$ cat src/rtl/fetch_pkg.sv
// ---------------------------------------------------------------------------
// fetch_pkg
// Shared definitions for the instruction fetch stage: opcode constants used
// by the predecoder, the instruction/index width, and the fetch FSM states.
// No ports; imported by instr_predecode and instr_fetch.
// ---------------------------------------------------------------------------
package fetch_pkg;

  localparam int XLEN = 32;

  localparam logic [5:0] OPC_J   = 6'b000010;
  localparam logic [5:0] OPC_BEQ = 6'b000100;

  typedef enum logic [1:0] {
    START = 2'd0,
    RUN   = 2'd1,
    STALL = 2'd2
  } fetch_state_e;

  // Reduces a word index to the implemented memory range.
  function automatic logic [XLEN-1:0] maskIndex(input logic [XLEN-1:0] idx,
                                                input logic [XLEN-1:0] mask);
    return idx & mask;
  endfunction

endpackage

$ cat src/rtl/instr_predecode.sv
// ---------------------------------------------------------------------------
// instr_predecode
// Purely combinational look at the instruction currently being read from
// the instruction memory, so the fetch stage can follow unconditional jumps
// without inserting a bubble.
//
// Ports:
//   instr_i        instruction word read at pc_i
//   pc_i           word index the instruction was read from
//   is_jump_o      instruction is a j (opcode OPC_J)
//   jump_target_o  j target field, reduced to the memory index range
//   pc_plus1_o     pc_i + 1, wrapping at IMEM_DEPTH
//   next_pc_o      index to fetch after this instruction
// ---------------------------------------------------------------------------
module instr_predecode
  import fetch_pkg::*;
#(
  parameter int IMEM_DEPTH = 16
) (
  input  logic [XLEN-1:0] instr_i,
  input  logic [XLEN-1:0] pc_i,
  output logic            is_jump_o,
  output logic [XLEN-1:0] jump_target_o,
  output logic [XLEN-1:0] pc_plus1_o,
  output logic [XLEN-1:0] next_pc_o
);

  // IMEM_DEPTH is a power of two, so depth-1 is an all-ones index mask.
  localparam logic [XLEN-1:0] IDX_MASK = XLEN'(IMEM_DEPTH - 1);

  assign is_jump_o     = (instr_i[31:26] == OPC_J);
  assign jump_target_o = maskIndex({6'b000000, instr_i[25:0]}, IDX_MASK);
  assign pc_plus1_o    = maskIndex(pc_i + 32'd1, IDX_MASK);
  assign next_pc_o     = is_jump_o ? jump_target_o : pc_plus1_o;

endmodule

$ cat src/rtl/instr_fetch.sv
// ---------------------------------------------------------------------------
// instr_fetch
// Single-entry instruction fetch stage. Holds the PC, reads the instruction
// memory combinationally, and captures one instruction per cycle into an
// output register with a valid/ready handshake. Unconditional jumps are
// followed in the same cycle they are fetched; a redirect from execute
// overrides everything except reset and discards any held entry.
//
// Ports:
//   clk              clock, rising edge
//   reset            synchronous active-high reset
//   imem_index       word index presented to the instruction memory (= PC)
//   imem_instr       instruction word at imem_index, same cycle
//   redirect_valid   taken-branch redirect request
//   redirect_target  word index to fetch next on redirect
//   out_valid        output register holds a valid entry
//   out_ready        downstream accepts the entry this cycle
//   out_instr        fetched instruction
//   out_pc           word index of the fetched instruction
//   out_pc_plus1     out_pc + 1, wrapping at IMEM_DEPTH
// ---------------------------------------------------------------------------
module instr_fetch
  import fetch_pkg::*;
#(
  parameter int IMEM_DEPTH = 16,
  parameter int RESET_PC   = 0
) (
  input  logic            clk,
  input  logic            reset,
  output logic [XLEN-1:0] imem_index,
  input  logic [XLEN-1:0] imem_instr,
  input  logic            redirect_valid,
  input  logic [XLEN-1:0] redirect_target,
  output logic            out_valid,
  input  logic            out_ready,
  output logic [XLEN-1:0] out_instr,
  output logic [XLEN-1:0] out_pc,
  output logic [XLEN-1:0] out_pc_plus1
);

  localparam logic [XLEN-1:0] IDX_MASK  = XLEN'(IMEM_DEPTH - 1);
  localparam logic [XLEN-1:0] RESET_IDX = XLEN'(RESET_PC) & IDX_MASK;

  fetch_state_e    state_q, state_d;
  logic [XLEN-1:0] pc_q, pc_d;
  logic            out_valid_q, out_valid_d;
  logic [XLEN-1:0] out_instr_q, out_instr_d;
  logic [XLEN-1:0] out_pc_q, out_pc_d;
  logic [XLEN-1:0] out_pc_plus1_q, out_pc_plus1_d;

  logic            is_jump;
  logic [XLEN-1:0] jump_target;
  logic [XLEN-1:0] pc_plus1;
  logic [XLEN-1:0] next_pc;

  instr_predecode #(
    .IMEM_DEPTH (IMEM_DEPTH)
  ) u_predecode (
    .instr_i       (imem_instr),
    .pc_i          (pc_q),
    .is_jump_o     (is_jump),
    .jump_target_o (jump_target),
    .pc_plus1_o    (pc_plus1),
    .next_pc_o     (next_pc)
  );

  // Next-state logic. A redirect wins over capture, stall and jump
  // predecode in every state. Otherwise the output register accepts a new
  // instruction whenever it is empty or being drained this cycle, which
  // gives one instruction per cycle under continuous ready. When the entry
  // is held and not accepted, nothing (PC included) moves.
  always_comb begin
    state_d        = state_q;
    pc_d           = pc_q;
    out_valid_d    = out_valid_q;
    out_instr_d    = out_instr_q;
    out_pc_d       = out_pc_q;
    out_pc_plus1_d = out_pc_plus1_q;

    if (redirect_valid) begin
      pc_d        = maskIndex(redirect_target, IDX_MASK);
      out_valid_d = 1'b0;
      state_d     = RUN;
    end else begin
      case (state_q)
        START: begin
          state_d = RUN;
        end
        RUN, STALL: begin
          if (!out_valid_q || out_ready) begin
            out_instr_d    = imem_instr;
            out_pc_d       = pc_q;
            out_pc_plus1_d = pc_plus1;
            out_valid_d    = 1'b1;
            pc_d           = next_pc;
          end
          state_d = (out_valid_q && !out_ready) ? STALL : RUN;
        end
        default: begin
          state_d = START;
        end
      endcase
    end
  end

  // State and output registers. Reset overrides redirect and stall.
  always_ff @(posedge clk) begin
    if (reset) begin
      state_q        <= START;
      pc_q           <= RESET_IDX;
      out_valid_q    <= 1'b0;
      out_instr_q    <= '0;
      out_pc_q       <= '0;
      out_pc_plus1_q <= '0;
    end else begin
      state_q        <= state_d;
      pc_q           <= pc_d;
      out_valid_q    <= out_valid_d;
      out_instr_q    <= out_instr_d;
      out_pc_q       <= out_pc_d;
      out_pc_plus1_q <= out_pc_plus1_d;
    end
  end

  assign imem_index   = pc_q;
  assign out_valid    = out_valid_q;
  assign out_instr    = out_instr_q;
  assign out_pc       = out_pc_q;
  assign out_pc_plus1 = out_pc_plus1_q;

endmodule

$ cat config.mk
export PLATFORM = asap7
export DESIGN_NAME = instr_fetch
export DESIGN_NICKNAME = d
export VERILOG_FILES = /design/src/rtl/fetch_pkg.sv /design/src/rtl/instr_predecode.sv /design/src/rtl/instr_fetch.sv
export SDC_FILE = /design/constraint.sdc
export NUM_CORES = 1
export LEC_CHECK = 0
export BUFFER_PORTS_ARGS = -buffer_cell BUFx2_ASAP7_75t_R
export CAP_MARGIN = 0
export CORE_UTILIZATION = 44
export CORNER = BC
export DETAILED_ROUTE_END_ITERATION = 16
export GPL_ROUTABILITY_DRIVEN = 0
export PLACE_DENSITY_LB_ADDON = 0.2
export SLEW_MARGIN = 20
export SYNTH_ARGS = -nofsm -noshare
export SYNTH_HDL_FRONTEND = slang
export SYNTH_SLANG_ARGS = --single-unit
$ cat constraint.sdc
# times in ps, capacitances in fF
create_clock -name clk -period 190 [get_ports clk]
set_clock_uncertainty 5 [all_clocks]
set_input_delay 38 -clock clk [delete_from_list [all_inputs] [get_ports clk]]
set_output_delay 38 -clock clk [all_outputs]
set_load 5 [all_outputs]
### Yosys cells after proc, flatten, opt, wreduce, memory -nomap -nowiden

Index checks and enable logic that the tools add are counted.

* latch bits: 0
* logic and storage cells: 31
* input bits: 68
* memory bits (writable): 0
* memories kept: 0
* output and inout bits: 129
* flip-flop bits (word level): 75
* memory bits (read-only): 0

* equality and inequality tests: 3
* reductions and logical operators: 12
* shifts and indexed selects: 0
* bitwise gates (word level): 1
* multipliers: 0
* order comparisons: 0
* $add $sub $neg: 1
* multiplexer cells: 7
* div/mod/pow operators: 0

Operators with widths (number)
* $mux 4: 4
* $eq 6x2->1 const B: 1
* $add 4x1->4 const B: 1
* $pmux 2 s2: 1
* $reduce_and 2->1: 2
* $reduce_bool 2->1: 2
* $reduce_or 2->1: 2
* $reduce_and 3->1: 1
* $eq 2x1->1 const B: 1
* $eq 2x2->1 const B: 1
* $logic_not 1->1: 2
* $logic_not 2->1: 1
* $mux 2: 1
* $logic_and 1x1->1: 1
* $logic_or 1x1->1: 1
* $mux 1: 1
* $not 1->1: 1

### Depth between registers and ports, before layout

* depth in word-level cells: 5
* mapped depth: 7
* depth with buffers taken out: 4

### Hierarchy

From an unflattened synthesis, not the netlist that was laid out.

* cells, all modules: 708
* area total of the unflattened synthesis: 87.174 µm²

Modules (own cells, without submodules)
* instr_fetch: area each 78.732 µm², sequential area each 38.200 µm², cells each 602, instances 1
* instr_predecode: area each 8.442 µm², sequential area each 0.000 µm², cells each 106, instances 1

### Worst setup path after synthesis

Ideal clock, no wire load.

* path type: register to register
* from: register state_q[1]
* to: register out_instr_q[28] (netlist: out_instr[28])
* cell stages (with the launch flop): 7
* path slack: 13.6 ps
* data arrival time: 156.1 ps
* library setup time: 15.2 ps
* cells stage by stage: DFFHQNx1 > XOR2x2 > OA211x2 > BUFx6f > BUFx3 > NAND2x1 > OA211x2

* word-level cells in the longest chain between the ends: 3
* elaborated cells on any way between the ends: 4
* those cells by class: eq/ne (2); reduce/logical (2)

RTL lines
* from (decl): line instr_fetch.sv:44 `fetch_state_e state_q, state_d;`
* from (signal assigned): line instr_fetch.sv:116 `state_q <= state_d;`
* $eq 2x1->1 or $eq 2x2->1 (tied branches): line instr_fetch.sv:85 `case (state_q)`
* $reduce_or 2->1 (*): line instr_fetch.sv:85
* $reduce_and 3->1 (no line) (*)
* to (signal assigned): line instr_fetch.sv:119 `out_instr_q <= out_instr_d;`
* to (decl): line instr_fetch.sv:47 `logic [XLEN-1:0] out_instr_q, out_instr_d;`

Mark *: on every way between the ends. The rest lies on a longest branch, timed or not.
A chain may end at the register's enable or synchronous reset.

### Worst setup path after layout

* from: register state_q[0]
* to: register out_instr_q[31] (netlist: out_instr[31])

The elaborated chain is that of the path after synthesis.

==> run metrics <==
gr ovfl total 0; CTS buffer count 5; Pwr Density 20900 nW/µm²; worst path cell trace XNOR2x1 > OR3x2 > BUFx4f > NAND2x1 > OA211x2; commonest cells after routing, fill and taps aside 91 x BUFx2, 84 x TIELOx1, 50 x INVx1; vias in the first global route 2497; WL/cell 1.50 µm; Logic pwr share 31.2%; min Tclk post-route between 150 and 200 ps; global-route wire length before repair 1.10 mm; Starting Density 45.0%; Final Cycle Share 94.8%; Worst setup EP type flop; drt via density 5.37; Startpoint Class flop; largest family of logic cells by synthesized area buffers and inverters; IO Count 197; post-synthesis adder-cell area fraction 0%; Ys Warns 1; Yosys reg bits 47; Final Util 52.2%; top cells by area, synth DFFHQNx1 38%, BUFx2 18%, OA211x2 14%; drc violations 0; ANT nets after route 0; most common cell after layout, fill and taps aside BUFx2; Min-Delay Path Class in2reg; worst path arrival time 207 ps; Leakage Power around 24 nW; post-synth cell types 24; relative max-transition margin 86.1%; setup repair after global routing missed its margin false; worst skew pair latency 40 ps; sequential share of the synthesized area 37.9%; Die Y 11.1 µm; Slew @ Worst Pin 44.4 ps; FMAX between 5 and 6 GHz; H-Tree Depth 2; Synth area leader DFFHQNx1; status completed; internal power 0.000570 W; Total Nets Final 471; Worst path slowest cell DFFHQNx1; Hold Fails Final Rpt 0; M3 WL 292 µm; M4 WL 88 µm; fin area 42.0 µm²; PortBufs 84; CTS Root Buffer Type BUFx2; Die X-Extent 11.1 µm; Post-Synthesis Cells 318; VDD IR max between 0.004 and 0.005 V; total of max-cap violations 0; share of the synthesized area in the top cell type 37.9%; Hold Crit Depth 3; CTS tree built; # diodes 0; clock buffer depth 2; Reg clk slew, reported paths 29 ps; slowest stage delay, CP 51 ps; Via Count 2526; CP Class reg2reg; share of layout cells above drive strength 1 44.3%; synthesized cell area 36.2 µm²; fin. max-slew vios 0; Die Area 122 µm²; Simple-Gate Fraction of Synth Area 15.5%; placed inst area 41.2 µm²; setup tns final 0 ps; switching power 0.000308 W; compound-cell area share of the yosys netlist between 10% and 20%; R2R cell count 5; area of the core 80.4 µm²; FILL cells between 400 and 500; FP Rows 33; XOR/XNOR Fraction of Synth Area ~1.8%; Detailed Route WL 705 µm; Max FO, Critical Path 21; Layout area overhead 16.1%; pin count of the biggest net entering global routing 28; Sw Ratio a little over a third; Clock Sinks between 40 and 50; Post-synth ARST share 0%; clock power share 21.1%; M2 Wirelength 255 µm; sequential share of power ~48%; Starting DRT DRC Count 79; Req. time, crit path about 220 ps; Post-Synthesis Mean Instance Area roughly 0.11 µm²; Post-synth top flop DFFHQNx1; first drt pass iteration count 3; Tot GR Track Use under 10%; final setup fails 0; dpl hpwl between 500 and 600 µm
==> layout make-up <==
cell class / instances / area, µm² / share of cell area, %
Timing Repair Buffer: 94 / 7.13 / 17.0
Clock buffer: 8 / 0.671 / 1.60
Tie cell: 84 / 3.67 / 8.75
Tap cell: 66 / 1.92 / 4.58
Inverter: 50 / 2.19 / 5.21
Sequential cell: 47 / 13.7 / 32.7
Multi-Input combinational cell: 121 / 12.7 / 30.2
==> state kept, by name, indices dropped and copies added, names as in the netlist <==
signal,count
out_instr,32
imem_index,4
out_pc,4
out_pc_plus1,4
state_q,2
out_valid,1
==> kinds of logic after synthesis <==
logic type,after synthesis
DFF,47
AOI/OAI and AO/OA,55
xor gates and xnor gates,4
and+or+nand+nor,62
other,1
buffers and inverters,149
==> layer usage <==
metal | vias to the layer above | GRT usage [%] | part of all wire (%)
M3 | 214 | 12.0 | 41
M7 | - | 0 | 0
M4 | 97 | 4.24 | 12
M6 | 0 | 0 | 0
M5 | 0 | 3.96 | 9.6
M1 | 1014 | - | -
M2 | 1201 | 14.1 | 36
==> worst paths after layout <==
kind                                       from               to  slack [ps]
worst max-delay path                 state_q[0]    out_instr[31]          10
worst max register to register       state_q[0]    out_instr[31]          10
worst min register to register  out_pc_plus1[0]  out_pc_plus1[0]          45
worst min-delay path                  out_ready       state_q[1]           9
==> critical path: cells and delay by family (launching register included) <==
family | cells | cell delay [ps]
flip-flops | 1 | 51
AO/OA/AOI/OAI | 1 | 20
buffers and inverters | 1 | 25
AND/OR/NAND/NOR | 2 | 42
XOR/XNOR | 1 | 23
==> stage by stage <==
stage / setup slack [ps] / instances / hold slack, ps / total power [W]
2_1_floorplan: 13.6 / 401 / 27.7 / 0.000688
3_3_place_gp: 7.75 / 461 / 42.8 / 0.000706
3_5_place_dp: 6.90 / 461 / 44.0 / 0.000707
4_1_cts: 6.72 / 469 / 0.137 / 0.000884
5_1_grt: 3.45 / 470 / 8.53 / 0.000906
6_report: 9.81 / 470 / 8.73 / 0.000879
==> power groups by stage <==
stage | sequential, W | clock, W | combinational [W]
CTS | 0.000419 | 0.000190 | 0.000274
finish | 0.000419 | 0.000185 | 0.000275
global placement | 0.000433 | 0 | 0.000273
detailed placement | 0.000433 | 0 | 0.000274
global route | 0.000420 | 0.000199 | 0.000287
floorplan | 0.000433 | 0 | 0.000255
==> timing repair <==
item / in CTS / in global routing
hold endpoints to repair: 0 / 1
endpoints found under the setup margin: 0 / 1
hold buffers: 0 / 1
setup buffers: 0 / 0
gates resized for setup: 0 / 1
==> synth_stat cells (3+ instances only) <==
master    number
NAND2x1       16
AND2x2         4
AO22x1         4
INVx1         50
BUFx2         89
NOR2x1         6
DFFHQNx1      47
BUFx6f         3
AND5x1         4
AO21x1         4
OA211x2       42
OR2x2         27
BUFx3          7
Power figures use the tool's default switching activity.
